## config.mk

```make
export PLATFORM = ihp-sg13g2
export DESIGN_NAME = gpio_input_capture
export DESIGN_NICKNAME = d
export VERILOG_FILES = /design/src/rtl/gpio_input_capture.sv
export SDC_FILE = /design/constraint.sdc
export NUM_CORES = 1
export LEC_CHECK = 0
export ABC_AREA = 1
export BUFFER_PORTS_ARGS = -buffer_cell sg13g2_buf_2
export CAP_MARGIN = 5
export CORE_MARGIN = 22
export CORE_UTILIZATION = 35
export DETAILED_ROUTE_END_ITERATION = 12
export PLACE_DENSITY = 0.61
export RECOVER_POWER = 50
export SKIP_LAST_GASP = 1
export SLEW_MARGIN = 5
export SYNTH_ARGS = -nofsm -noshare
export SYNTH_HDL_FRONTEND = slang
export SYNTH_SLANG_ARGS = --single-unit
```

## constraint.sdc

```tcl
create_clock -name clk -period 1.2 [get_ports clk]
set_clock_uncertainty 0.1 [all_clocks]
set_input_delay 0.12 -clock clk [delete_from_list [all_inputs] [get_ports clk]]
set_output_delay 0.12 -clock clk [all_outputs]
set_load 0.005 [all_outputs]
```

## src/rtl/gpio_input_capture.sv

```systemverilog
// GPIO input capture: per-bit synchronizer, debouncer, edge detect, sticky W1C status/overrun, level irq.
// Pin-to-gpio_value latency SYNC_STAGES+DEBOUNCE_CYCLES cycles; no backpressure, events latch until cleared.
module gpio_input_capture #(
  parameter int WIDTH           = 8,
  parameter int SYNC_STAGES     = 2,
  parameter int DEBOUNCE_CYCLES = 3000
) (
  input  logic             clk,
  input  logic             resetn,
  input  logic [WIDTH-1:0] gpio_io_i,
  input  logic [WIDTH-1:0] rise_en,
  input  logic [WIDTH-1:0] fall_en,
  input  logic             clr_valid,
  input  logic [WIDTH-1:0] clr_mask,
  output logic [WIDTH-1:0] gpio_value,
  output logic [WIDTH-1:0] status,
  output logic [WIDTH-1:0] overrun,
  output logic             irq
);

  localparam int CW = $clog2(DEBOUNCE_CYCLES + 1);
  localparam logic [CW-1:0] CNT_LAST = CW'(DEBOUNCE_CYCLES - 1);
  localparam logic [CW-1:0] CNT_ONE  = CW'(1);

  logic [SYNC_STAGES-1:0][WIDTH-1:0] r_sync;
  logic [WIDTH-1:0][CW-1:0]          r_cnt;
  logic [WIDTH-1:0]                  r_value;
  logic [WIDTH-1:0]                  r_status;
  logic [WIDTH-1:0]                  r_overrun;
  logic                              r_irq;

  logic [WIDTH-1:0]                  w_sync;
  logic [WIDTH-1:0][CW-1:0]          w_cnt_next;
  logic [WIDTH-1:0]                  w_toggle;
  logic [WIDTH-1:0]                  w_event;
  logic [WIDTH-1:0]                  w_clr;
  logic [WIDTH-1:0]                  w_status_next;
  logic [WIDTH-1:0]                  w_overrun_next;

  assign w_sync = r_sync[SYNC_STAGES-1];

  // The counter only runs while the synchronized bit disagrees with the
  // debounced value; reaching the last count flips the value and rearms.
  always_comb begin
    w_toggle   = '0;
    w_cnt_next = '0;
    for (int i = 0; i < WIDTH; i++) begin
      if (w_sync[i] != r_value[i]) begin
        if (r_cnt[i] == CNT_LAST) begin
          w_toggle[i] = 1'b1;
        end else begin
          w_cnt_next[i] = r_cnt[i] + CNT_ONE;
        end
      end
    end
  end

  // Direction comes from the current debounced value: 0 about to toggle is a rise.
  assign w_event        = w_toggle & ((~r_value & rise_en) | (r_value & fall_en));
  assign w_clr          = {WIDTH{clr_valid}} & clr_mask;
  assign w_status_next  = (r_status & ~w_clr) | w_event;
  assign w_overrun_next = (r_overrun & ~w_clr) | (w_event & r_status & ~w_clr);

  always_ff @(posedge clk or negedge resetn) begin
    if (!resetn) begin
      r_sync    <= '0;
      r_cnt     <= '0;
      r_value   <= '0;
      r_status  <= '0;
      r_overrun <= '0;
      r_irq     <= 1'b0;
    end else begin
      r_sync    <= {r_sync[SYNC_STAGES-2:0], gpio_io_i};
      r_cnt     <= w_cnt_next;
      r_value   <= r_value ^ w_toggle;
      r_status  <= w_status_next;
      r_overrun <= w_overrun_next;
      r_irq     <= |w_status_next;
    end
  end

  assign gpio_value = r_value;
  assign status     = r_status;
  assign overrun    = r_overrun;
  assign irq        = r_irq;

endmodule

```

Word-level counts from Yosys, hierarchy flattened

Index checks and enable logic that the tools add are counted.
Widths: inputs -> output; s select.

Memory bits (read-only): 0
Register bits: 137
Word-level logic and storage cells: 85
Memories kept: 0
Output and inout port bits: 25
RAM bits: 0
Input port bits: 35
Latch bits: 0

Shift operators: 0
Bitwise gates (word level): 14
$mul: 0
Add/sub/neg operators: 8
Mux-type cells: 32
Reductions and logical operators: 1
$lt $le $gt $ge: 0
Divide/modulo/power cells: 0
Equality and inequality tests: 16

Operators by type and width:

| kind                  | count |
|---|---|
| $mux 12               | 16 |
| $add 12x1->12 const B | 8 |
| $eq 12x12->1 const B  | 8 |
| $and 8x8->8           | 8 |
| $or 8x8->8            | 3 |
| $mux 1                | 16 |
| $not 8->8             | 2 |
| $ne 1x1->1            | 8 |
| $reduce_or 8->1       | 1 |
| $xor 8x8->8           | 1 |

Logic depth before layout (Yosys ltp)

Gate-level depths: netlist of the first run.

Word-level depth: 7
Depth in mapped cells: 10
Gate-level depth less buffers: 10

Worst setup path before layout of the first run

OpenSTA, ideal clock, no wires.

Path type: reg2reg
Start point: register r_cnt[24] (netlist bit)
End point: register r_cnt[35] (netlist bit)
Path buffers: 0
Stages on the path, launching flop included: 7
Data arrival time: 0.954 ns
Data required time: 0.977 ns
Setup slack: 0.023 ns
Cells stage by stage: dfrbpq_1 nand3_1 nor4_2 nand2_2 nor3_2 nand3b_1 a21oi_2

RTL lines:

| item                   | line | source |
|---|---|---|
| from (decl)            | 26   | `logic [WIDTH-1:0][CW-1:0] r_cnt;` |
| from (signal assigned) | 74   | `r_cnt <= w_cnt_next;` |

==> results of run 1 <==
==> tightest hold or removal path: stages <==
cell,delay [ns]
buf_2,0.07
a22oi_1,0.08
nor2_1,0.07
a21oi_1,0.07
a21oi_1,0.04
==> registers in the layout, indices dropped and copies added (netlist names) <==
signal	flops
r_cnt	96
gpio_value	8
overrun	8
r_sync	8
status	8
w_sync	8
irq	1
==> stage by stage <==
stage	utilization (%)	area, um2	total power [mW]	std cells
final	48.0	14900	12.2	943
after global routing	48.0	14900	12.6	943
after CTS	46.4	14400	12.3	902
after detailed placement	39.7	12300	6.59	814
after global placement	39.7	12300	6.59	814
after floorplan	-	11100	6.41	674
==> power groups by stage <==
stage	logic [mW]	clock network (mW)	registers [mW]
2_1_floorplan	0.0862	0	6.33
3_3_place_gp	0.258	0	6.33
3_5_place_dp	0.259	0	6.33
4_1_cts	0.321	5.67	6.28
5_1_grt	0.371	5.90	6.29
6_report	0.330	5.58	6.29
==> placed cells by master, fill, tap and decap left out, drive strengths merged, types with 9 or more instances in the layout <==
| cell type | n |
|---|---|
| nor2 | 132 |
| nand4 | 10 |
| nor2b | 18 |
| dlygate4sd3 | 28 |
| nand2b | 9 |
| and2 | 9 |
| nor3 | 87 |
| dfrbpq | 137 |
| nor4 | 12 |
| nand2 | 76 |
| nand3 | 12 |
| a21oi | 27 |
| o21ai | 20 |
| inv | 110 |
| buf | 239 |
==> final cells by class <==
cell class              instances  area (um2)
clock buffers                  49        1500
clock inverters                 9        49.0
fillers                      1811       16100
inverters                     101         566
multi-input cells             429        4040
flip-flops and latches        137        6730
repair buffers                218        1990
==> worst max path at each step <==
| stage | slack (ns) | endpoint | from | cells past startpoint |
|---|---|---|---|---|
| 2_1_floorplan | 0.02 | r_cnt[35]$_DFF_PN0_ | r_cnt[24]$_DFF_PN0_ | 6 |
| 3_3_place_gp | 0.03 | r_cnt[22]$_DFF_PN0_ | r_cnt[12]$_DFF_PN0_ | 7 |
| 3_5_place_dp | -0.02 | r_cnt[22]$_DFF_PN0_ | r_cnt[12]$_DFF_PN0_ | 7 |
| 4_1_cts | -0.009 | r_cnt[22]$_DFF_PN0_ | r_cnt[12]$_DFF_PN0_ | 7 |
| 5_1_grt | -0.16 | r_cnt[60]$_DFF_PN0_ | r_cnt[60]$_DFF_PN0_ | 13 |
| 6_report | -0.06 | r_cnt[23]$_DFF_PN0_ | r_cnt[12]$_DFF_PN0_ | 7 |
==> per-layer routing <==
metal,track usage (%),vias up,routed length (um)
Metal3,8.97,46,8560
Metal4,0.0363,0,335
Metal2,13.4,2152,11200
Metal1,-,2826,-
Metal5,0,-,0
==> timing repair <==
action	4_1_cts	5_1_grt
gates resized for setup	8	69
hold buffers	28	0
setup buffers	2	44
pin swaps	4	33
endpoints found under the hold margin	21	0
endpoints found under the setup margin	9	53
==> cell families after synthesis <==
kind of cell	Yosys count	synth area share, %
XOR/XNOR	6	0.783
multiplexers	1	0.163
buffers and inverters	108	5.50
AO/OA/AOI/OAI	54	4.57
flip-flops	137	60.3
AND/OR/NAND/NOR	368	28.6
==> key figures, run 1 <==
Detailed routing
  • ANT nets after route: 0
  • First-pass DRT Iterations: 4
  • Drt drc: 0
  • Via count: 5024
  • Detailed Route WL: 20100 um
  • Drt wl/cell: between 20 and 25 um
  • First DRT Iteration DRCs: 188
  • Number of vias per cell: 5.33

Synth
  • Synth area leader: dfrbpq_1
  • Most frequent cell after synthesis: dfrbpq_1
  • Seq/Total Area, Yosys: 60.3%
  • Synth top area cells: dfrbpq_1 60%, nor2_1 8.4%, nor3_1 6.4%, inv_1 4.9%, nand2_1 4.4%
  • Post-Syn Instances: 674
  • Yosys warns: 1
  • Net Count, Synth: 709
  • Synthesized cell area: between 0.01 and 0.015 mm2
  • Avg Inst Size Synth: 16.5 um2
  • Post-synth top area share: 60.3%
  • Dominant synthesized flop cell: dfrbpq_1
  • Netlist cell types: 29
  • #FFs+latches synth: 137
  • Commonest cells post-synth: 137 x dfrbpq_1, 129 x nor2_1, 100 x inv_1, 78 x nor3_1, 68 x nand2_1

Floorplanning
  • Die ar.: 0.0494 mm2
  • Row Count: 46
  • TAP cells: 0
  • Die H: 222 um
  • Die width: 222 um
  • Core footprint: 0.0310 mm2
  • Initial core utilization: 35.9%
  • Top-level port count: 60

STA
  • Worst setup margin: -0.0557 ns
  • Slew @ Worst Pin: 0.250 ns
  • Slew Viols, Final: 0
  • RSZ-0062 raised after global routing: true
  • Hold slack: 0.0171 ns
  • Max_slew headroom: 90.0%
  • Pins over their fanout limit: 1
  • Final setup violation count: 4
  • Tcrit/Tclk final: 105%
  • Fmax: 796 MHz
  • Final hold vios: 0
  • Final Critical Period: 1.26 ns
  • Setup_tns: -0.157 ns

Critical path
  • Slowest cell on crit path: nand4_1
  • WP data required: approximately 1.4 ns
  • Reg2reg end: r_cnt[23]$_DFF_PN0_
  • Crit path max fanout: 4
  • CP most frequent cell: nor3_2
  • Crit end category: flop
  • FF-to-FF setup slack: -0.06 ns
  • Buf+Inv Stages, Crit Path: 0
  • CP Launch Type: flop
  • CP peak stage delay: 0.21 ns
  • Crit path DAT: 1.40 ns
  • Kind of critical path: flop to flop
  • Reg2Reg Depth: 7
  • Cells along the critical path: nand2_2 -> nor3_2 -> nand4_1 -> nor3_2 -> nand3_1 -> nand2_1 -> a21oi_1
  • Critical path's top delay family: simple AND/OR/NAND/NOR gates
  • RR Startpoint: r_cnt[12]$_DFF_PN0_

Placed design
  • Hpwl dp: between 10000 and 15000 um
  • Dpl ws: -0.0179 ns
  • PortBufs: a little under 60
  • Routability cong.: just under 0.5

Clock tree
  • Worst-case clock buffer depth: 3
  • H-tree levels: 5
  • TritonCTS Buffers: 49
  • TritonCTS clock tree: done
  • Clk slew on worst S/H paths: 0.02 ns
  • Clk Latency, worst-skew pair: between 0.3 and 0.4 ns
  • CTS Root Cell: buf_8
  • CTS sink cnt: 137

Final layout
  • N_diodes: 0
  • Share of post-route cells with drive strength above 1: 23.1%
  • Final net count: 971
  • Area added between synthesis and finish: 33.8%

Global route
  • Vias in the first global route: 5107
  • Initial antenna violation count: 0
  • Largest net degree at the start of global routing: 17
  • Total gr overflow: 0
  • All-Layer GR Usage: between 5 and 6%
  • First-pass GRT wire length: 31000 um

Power and ir drop
  • Pleak: 1100 nW
  • Clk pwr share: roughly 46%
  • Sw Ratio: 14.9%
  • Internal power: 10.4 mW
  • Logic pwr share: about 2.7%
  • Switch Pwr: between 1.5 and 2 mW
  • Peak VDD IR: 18900 uV
  • Sequential share of power: 51.5%
  • PD cells: 820 mW/mm2

Status
  • Run status: complete, but fails checks
  • Failing checks: fanout limit, setup timing

Hold path
  • Min-delay src: fall_en[7]
  • Hold Crit Class: primary input to flop
  • Worst hold stages: 5
  • End of the worst hold path: overrun[7]$_DFF_PN0_

Job
  • Max cap viols: 0
Note: power is estimated with default switching activity, not from simulation.
==> run 2: changes to the inputs <==
BUFFER_PORTS_ARGS = default   (was -buffer_cell sg13g2_buf_2)
DONT_BUFFER_PORTS = 1   (was default)
PLACE_DENSITY = 0.59   (was 0.61)
==> run 2 against run 1 <==
The flow finishes with violations (hold timing, fanout limit, setup timing); first-iteration DRC count shrank 9.6%; sequential power is essentially flat; total power shrank 0.53%; worst setup slack gained 0.036 ns; final cell count shrank 10%; sequential cell count is the same; via count shrank 2.2%; non-clock buffer count shrank 95; clock power grew 0.9%; register-to-register slack gained 0.04 ns.
==> key figures, run 2 (same netlist as run 1, synthesis figures left out) <==
Power and ir drop
  • Sequential share of power: 51.9% (was 51.5%)
  • Switch Pwr: 1.79 mW (was 1.82 mW)
  • Pleak: 1140 nW (was 1100 nW)
  • PD cells: 856 mW/mm2 (was 820 mW/mm2)
  • Final Power: 12.1 mW (was 12.2 mW)
  • Internal power: 10.3 mW (was 10.4 mW)
  • Peak VDD IR: 17600 uV (was 18900 uV)
  • Logic pwr share: 1.8% (was 2.7%)
  • Sw Ratio: 14.8% (was 14.9%)
  • Clk pwr share: 46.4% (was 45.8%)

Global route
  • Total gr overflow: 0 (unchanged)
  • Vias in the first global route: 4950 (was 5107)
  • All-Layer GR Usage: 5.42% (was 5.47%)
  • Initial antenna violation count: 0 (unchanged)
  • Largest net degree at the start of global routing: 138 (was 17)
  • First-pass GRT wire length: 31000 um (about the same)

Floorplanning
  • Row Count: 46 (unchanged)
  • TAP cells: 0 (unchanged)
  • Die ar.: 0.0494 mm2 (unchanged)
  • Die width: 222 um (unchanged)
  • Core footprint: 0.0310 mm2 (unchanged)
  • Initial core utilization: 35.9% (unchanged)
  • Top-level port count: 60 (unchanged)
  • Die H: 222 um (unchanged)

Final layout
  • Area added between synthesis and finish: 27.6% (was 33.8%)
  • Most frequent cells in the layout: 124 x dfrbpq_1, 110 x nor2_1, 103 x inv_1 (was 127 x dfrbpq_1, 121 x buf_1, 115 x nor2_1)
  • Fillers: 1793 (was 1811)
  • Largest Register: r_cnt (unchanged)
  • Final net count: 876 (was 971)
  • Most common cell after layout, fill and taps aside: dfrbpq_1 (unchanged)
  • Fin area: 0.0142 mm2 (was 0.0149 mm2)
  • Area of the multi-input gates: 0.00409 mm2 (was 0.00404 mm2)
  • Max FFs per register: 96 (unchanged)
  • Non-filler instance count after layout: 848 (was 943)
  • Final Core Density: 45.8% (was 48.0%)
  • N_diodes: 0 (unchanged)
  • Share of post-route cells with drive strength above 1: 20.2% (was 23.1%)
  • Area occupied by registers: 0.00674 mm2 (was 0.00673 mm2)

Placed design
  • Dpl cell area: 0.0115 mm2 (was 0.0123 mm2)
  • Hpwl dp: 13500 um (was 14300 um)
  • PortBufs: 0 (was 59)
  • Placed Cells: 720 (was 814)
  • Routability cong.: 0.489 (was 0.495)
  • Dpl ws: -0.0447 ns (was -0.0179 ns)

Critical path
  • CP Launch Type: flop (unchanged)
  • Crit path max fanout: 3 (was 4)
  • WP data required: 1.34 ns (was 1.35 ns)
  • Crit path DAT: 1.36 ns (was 1.40 ns)
  • CP most frequent cell: nand2_2 (was nor3_2)
  • Cells along the critical path: nand3_1 -> nor2b_2 -> nand2_2 -> nor2b_2 -> nand2_2 -> nor3_2 -> nand2_2 -> inv_2 -> nor2_2 -> nor3_2 (was nand2_2 -> nor3_2 -> nand4_1 -> nor3_2 -> nand3_1 -> nand2_1 -> a21oi_1)
  • Slowest cell on crit path: dfrbpq_1 (was nand4_1)
  • CP peak stage delay: 0.18 ns (was 0.21 ns)
  • Crit end category: flop (unchanged)
  • Kind of critical path: flop to flop (unchanged)

Clock tree
  • Worst-case clock buffer depth: 3 (unchanged)
  • TritonCTS Buffers: 49 (unchanged)
  • CTS Root Cell: buf_8 (unchanged)
  • Clk Latency, worst-skew pair: 0.37 ns (about the same)
  • H-tree levels: 5 (unchanged)
  • CTS sink cnt: 137 (unchanged)
  • Hold Buf Count CTS: 35 (was 28)
  • Clk slew on worst S/H paths: 0.03 ns (was 0.02 ns)
  • TritonCTS clock tree: done (unchanged)

STA
  • Final setup violation count: 2 (was 4)
  • Final hold vios: 137 (was 0)
  • Tcrit/Tclk final: 102% (was 105%)
  • Fmax: 820 MHz (was 796 MHz)
  • Max_slew headroom: 88.2% (was 90.0%)
  • Pins over their fanout limit: 1 (unchanged)
  • Hold slack: -0.229 ns (was 0.0171 ns)
  • Final Critical Period: 1.22 ns (was 1.26 ns)
  • RSZ-0062 raised after global routing: true (unchanged)
  • Slew Viols, Final: 0 (unchanged)
  • Setup_tns: -0.0208 ns (was -0.157 ns)
  • Slew @ Worst Pin: 0.297 ns (was 0.250 ns)
  • Worst setup margin: -0.0193 ns (was -0.0557 ns)

Detailed routing
  • ANT nets after route: 0 (unchanged)
  • Drt drc: 0 (unchanged)
  • First-pass DRT Iterations: 4 (unchanged)
  • Drt wl/cell: 23.8 um (was 21.3 um)
  • Number of vias per cell: 5.79 (was 5.33)
  • Via count: 4911 (was 5024)
  • First DRT Iteration DRCs: 170 (was 188)
  • Detailed Route WL: 20200 um (was 20100 um)

Hold path
  • Hold Crit Class: primary input to asynchronous set/reset pin (was primary input to flop)

Status
  • Failing checks: hold timing, fanout limit, setup timing (was fanout limit, setup timing)
  • Run status: complete, but fails checks (unchanged)

Job
  • Max cap viols: 0 (unchanged)
-- run 2: worst max-delay path: cells and delay by family, from the launching register on --
family        cells  cell delay [ns]
simple gates      9             0.76
buf+inv           1             0.05
flops             1             0.18
-- run 2: power groups by stage --
stage	clock network (mW)	logic, mW	registers [mW]
after floorplan	0	0.0862	6.33
after global placement	0	0.118	6.33
after detailed placement	0	0.123	6.33
after CTS	5.71	0.202	6.28
after global routing	5.93	0.239	6.30
final	5.63	0.215	6.29
-- run 2: cell type report --
| cell class | instances | share of cell area (%) |
|---|---|---|
| Clock inverter | 9 | 0.345 |
| Clock buffer | 49 | 10.6 |
| Inverter | 101 | 3.96 |
| Timing Repair Buffer | 123 | 8.80 |
| Sequential cell | 137 | 47.5 |
| Multi-Input combinational cell | 429 | 28.8 |
-- run 2: metal layers --
layer   wire, um  track usage (%)  vias up
Metal4       339           0.0999        0
Metal2     11500             14.0     2219
Metal3      8390             8.25       63
Metal5         0                0        -
Metal1         -                -     2629
-- run 2: worst paths after layout --
kind	from	to	slack [ns]	cells past startpoint
min in group clk	rise_en[3]	status[3]$_DFF_PN0_	0.02	5
max	r_cnt[72]$_DFF_PN0_	r_cnt[83]$_DFF_PN0_	-0.02	10
min	resetn	r_sync[1]$_DFF_PN0_	-0.23	0
max reg2reg	r_cnt[72]$_DFF_PN0_	r_cnt[83]$_DFF_PN0_	-0.02	10
max in group asynchronous	resetn	r_cnt[50]$_DFF_PN0_	1.16	0
min reg2reg	r_sync[4]$_DFF_PN0_	w_sync[4]$_DFF_PN0_	0.09	0
-- run 2: timing repair --
item | in CTS | in global routing
gates resized for setup | 7 | 83
setup buffers | 5 | 31
pin swaps | 6 | 33
hold endpoints to repair | 162 | 60
setup endpoints to repair | 16 | 55
==> run 3: changes to the inputs <==
SETUP_SLACK_MARGIN = 0.5   (was default)
==> run 3 against run 2 <==
The run still ends with hold timing, fanout limit, setup timing unresolved; register-to-register slack got worse by 0.06 ns; sequential power about the same; sequential cell count unchanged; final cell count increased by 13%; final area increased by 13%; utilization increased by 6.1 points; fmax decreased by 4.7%; combinational power increased by 32%; die area unchanged; first-iteration DRC count increased by 38%.
==> key figures, run 3 (same netlist as run 1, synthesis figures left out) <==
STA
  • Hold slack: -0.283 ns (was -0.229 ns)
  • Fmax: 782 MHz (was 820 MHz)
  • Final hold vios: 152 (was 137)
  • Slew Viols, Final: 0 (unchanged)
  • Final Critical Period: 1.28 ns (was 1.22 ns)
  • RSZ-0062 raised after global routing: true (unchanged)
  • Final setup violation count: 23 (was 2)
  • Tcrit/Tclk final: 107% (was 102%)
  • Setup_tns: -0.711 ns (was -0.0208 ns)
  • Max_slew headroom: 91.2% (was 88.2%)
  • Worst setup margin: -0.0789 ns (was -0.0193 ns)
  • Pins over their fanout limit: 1 (unchanged)
  • Slew @ Worst Pin: 0.220 ns (was 0.297 ns)

Clock tree
  • TritonCTS clock tree: done (unchanged)
  • CTS Root Cell: buf_8 (unchanged)
  • H-tree levels: 5 (unchanged)
  • Clk Latency, worst-skew pair: 0.37 ns (about the same)
  • Worst-case clock buffer depth: 3 (unchanged)
  • TritonCTS Buffers: 49 (unchanged)
  • CTS sink cnt: 137 (unchanged)
  • Clk slew on worst S/H paths: 0.03 ns (about the same)

Floorplanning
  • Initial core utilization: 35.9% (unchanged)
  • TAP cells: 0 (unchanged)
  • Die ar.: 0.0494 mm2 (unchanged)
  • Top-level port count: 60 (unchanged)
  • Core footprint: 0.0310 mm2 (unchanged)
  • Row Count: 46 (unchanged)
  • Die H: 222 um (unchanged)
  • Die width: 222 um (unchanged)

Global route
  • Total gr overflow: 0 (unchanged)
  • All-Layer GR Usage: 5.97% (was 5.42%)
  • Largest net degree at the start of global routing: 138 (unchanged)
  • First-pass GRT wire length: 34100 um (was 31000 um)
  • Initial antenna violation count: 0 (unchanged)
  • Vias in the first global route: 5345 (was 4950)

Critical path
  • Buf+Inv Stages, Crit Path: 2 (was 1)
  • FF-to-FF setup slack: -0.08 ns (was -0.02 ns)
  • Crit end category: flop (unchanged)
  • Critical path depth: 9 (was 10)
  • Critical path's top delay family: simple AND/OR/NAND/NOR gates (unchanged)
  • Critical path capture point: r_cnt[93]$_DFF_PN0_ (was r_cnt[83]$_DFF_PN0_)
  • RR Startpoint: r_cnt[86]$_DFF_PN0_ (was r_cnt[72]$_DFF_PN0_)
  • Setup crit start: r_cnt[86]$_DFF_PN0_ (was r_cnt[72]$_DFF_PN0_)
  • Reg2reg end: r_cnt[93]$_DFF_PN0_ (was r_cnt[83]$_DFF_PN0_)
  • Cells along the critical path: nand3_1 -> buf_4 -> nor4_2 -> nand2_2 -> buf_2 -> nor2_2 -> and2_1 -> nor2_2 -> nor3_2 (was nand3_1 -> nor2b_2 -> nand2_2 -> nor2b_2 -> nand2_2 -> nor3_2 -> nand2_2 -> inv_2 -> nor2_2 -> nor3_2)
  • CP most frequent cell: nor2_2 (was nand2_2)
  • CP Launch Type: flop (unchanged)
  • Reg2Reg Depth: 9 (was 10)
  • Crit path DAT: 1.43 ns (was 1.36 ns)
  • WP data required: 1.35 ns (was 1.34 ns)
  • Crit path max fanout: 3 (unchanged)
  • Slowest cell on crit path: dfrbpq_1 (unchanged)
  • CP peak stage delay: 0.18 ns (about the same)
  • Kind of critical path: flop to flop (unchanged)

Power and ir drop
  • Pleak: 1060 nW (was 1140 nW)
  • Sequential share of power: 51.4% (was 51.9%)
  • Internal power: 10.4 mW (was 10.3 mW)
  • Switch Pwr: 1.85 mW (was 1.79 mW)
  • Logic pwr share: 2.3% (was 1.8%)
  • Peak VDD IR: 14700 uV (was 17600 uV)
  • Clk pwr share: 46.3% (was 46.4%)
  • PD cells: 764 mW/mm2 (was 856 mW/mm2)
  • Sw Ratio: 15.1% (was 14.8%)
  • Final Power: 12.3 mW (was 12.1 mW)

Final layout
  • Area added between synthesis and finish: 44.4% (was 27.6%)
  • Area of the multi-input gates: 0.00476 mm2 (was 0.00409 mm2)
  • Share of post-route cells with drive strength above 1: 43.8% (was 20.2%)
  • Most common cell after layout, fill and taps aside: buf_1 (was dfrbpq_1)
  • Final net count: 982 (was 876)
  • Max FFs per register: 96 (unchanged)
  • Largest Register: r_cnt (unchanged)
  • N_diodes: 0 (unchanged)
  • Fillers: 1664 (was 1793)
  • Area occupied by registers: 0.00680 mm2 (was 0.00674 mm2)
  • Most frequent cells in the layout: 137 x buf_1, 87 x dfrbpq_1, 78 x inv_1 (was 124 x dfrbpq_1, 110 x nor2_1, 103 x inv_1)

Detailed routing
  • Drt drc: 0 (unchanged)
  • First-pass DRT Iterations: 4 (unchanged)
  • Drt wl/cell: 23.7 um (was 23.8 um)
  • Via count: 5391 (was 4911)
  • Number of vias per cell: 5.64 (was 5.79)
  • ANT nets after route: 0 (unchanged)
  • Detailed Route WL: 22700 um (was 20200 um)
  • First DRT Iteration DRCs: 235 (was 170)

Status
  • Run status: complete, but fails checks (unchanged)
  • Failing checks: hold timing, fanout limit, setup timing (unchanged)

Placed design
  • PortBufs: 0 (unchanged)
  • Routability cong.: 0.485 (was 0.489)
  • Hpwl dp: 12800 um (was 13500 um)

Hold path
  • Hold Crit Class: primary input to flop (was primary input to asynchronous set/reset pin)

Job
  • Max cap viols: 0 (unchanged)
==> run 3: changes by cell type in the layout (fill, tap and decap cells not counted), sizes merged <==
cell | before | now
dlygate4sd3 | 35 | 21
buf | 137 | 259
==> run 3: metrics by stage <==
stage          std cells  setup WS, ns  utilization, %  instance area (um2)  hold slack (ns)
2_1_floorplan        674        0.0426               -                11400           0.0522
3_5_place_dp         703       -0.0492            37.4                11600           0.0525
4_1_cts              907       -0.0486            48.4                15000           -0.288
5_1_grt              956        -0.180            51.9                16100           -0.331
3_3_place_gp         703        0.0173            37.4                11600           0.0525
6_report             956       -0.0789            51.9                16100           -0.283
==> run 3: worst reg2reg max path, delay by kind of cell (launching register included) <==
family,cells,stage delay [ns]
and+or+nand+nor,7,0.65
buffers and inverters,2,0.22
DFF,1,0.18
==> run 3: area by class of cell <==
type                            instances  share of cell area (%)
Sequential cell                       137                    42.3
Inverter                              101                    4.01
Timing Repair Buffer                  229                    14.3
Multi-Input combinational cell        429                    29.6
Clock buffer                           51                    9.45
Clock inverter                          9                   0.305
==> run 3: worst min path at each step <==
stage	startpoint	end	slack, ns	depth (start not counted)
after global placement	gpio_io_i[6]	r_sync[6]$_DFF_PN0_	0.05	0
after floorplan	gpio_io_i[0]	r_sync[0]$_DFF_PN0_	0.05	0
after global routing	clr_valid	overrun[7]$_DFF_PN0_	-0.33	1
after CTS	clr_valid	overrun[7]$_DFF_PN0_	-0.29	1
final	clr_valid	overrun[7]$_DFF_PN0_	-0.28	1
after detailed placement	gpio_io_i[6]	r_sync[6]$_DFF_PN0_	0.05	0
==> run 3: power groups by stage <==
stage	clock network, mW	registers [mW]	logic [mW]
global placement	0	6.34	0.113
finish	5.68	6.30	0.284
detailed placement	0	6.34	0.115
global route	5.98	6.31	0.309
CTS	5.72	6.30	0.228
floorplan	0	6.34	0.0982
==> run 3: what timing repair did <==
item                                    CTS  global route
endpoints found under the setup margin  146           146
endpoints found under the hold margin   161            70
hold buffers                             16             5
gates resized for setup                 149           139
setup buffers                           128            44
pin swaps                                61            66
==> run 3: per-layer routing <==
metal,global-route usage [%],vias up,wire (um)
Metal5,0,-,0
Metal1,-,2851,-
Metal2,16.5,2429,14000
Metal3,8.33,111,8090
Metal4,0,0,627
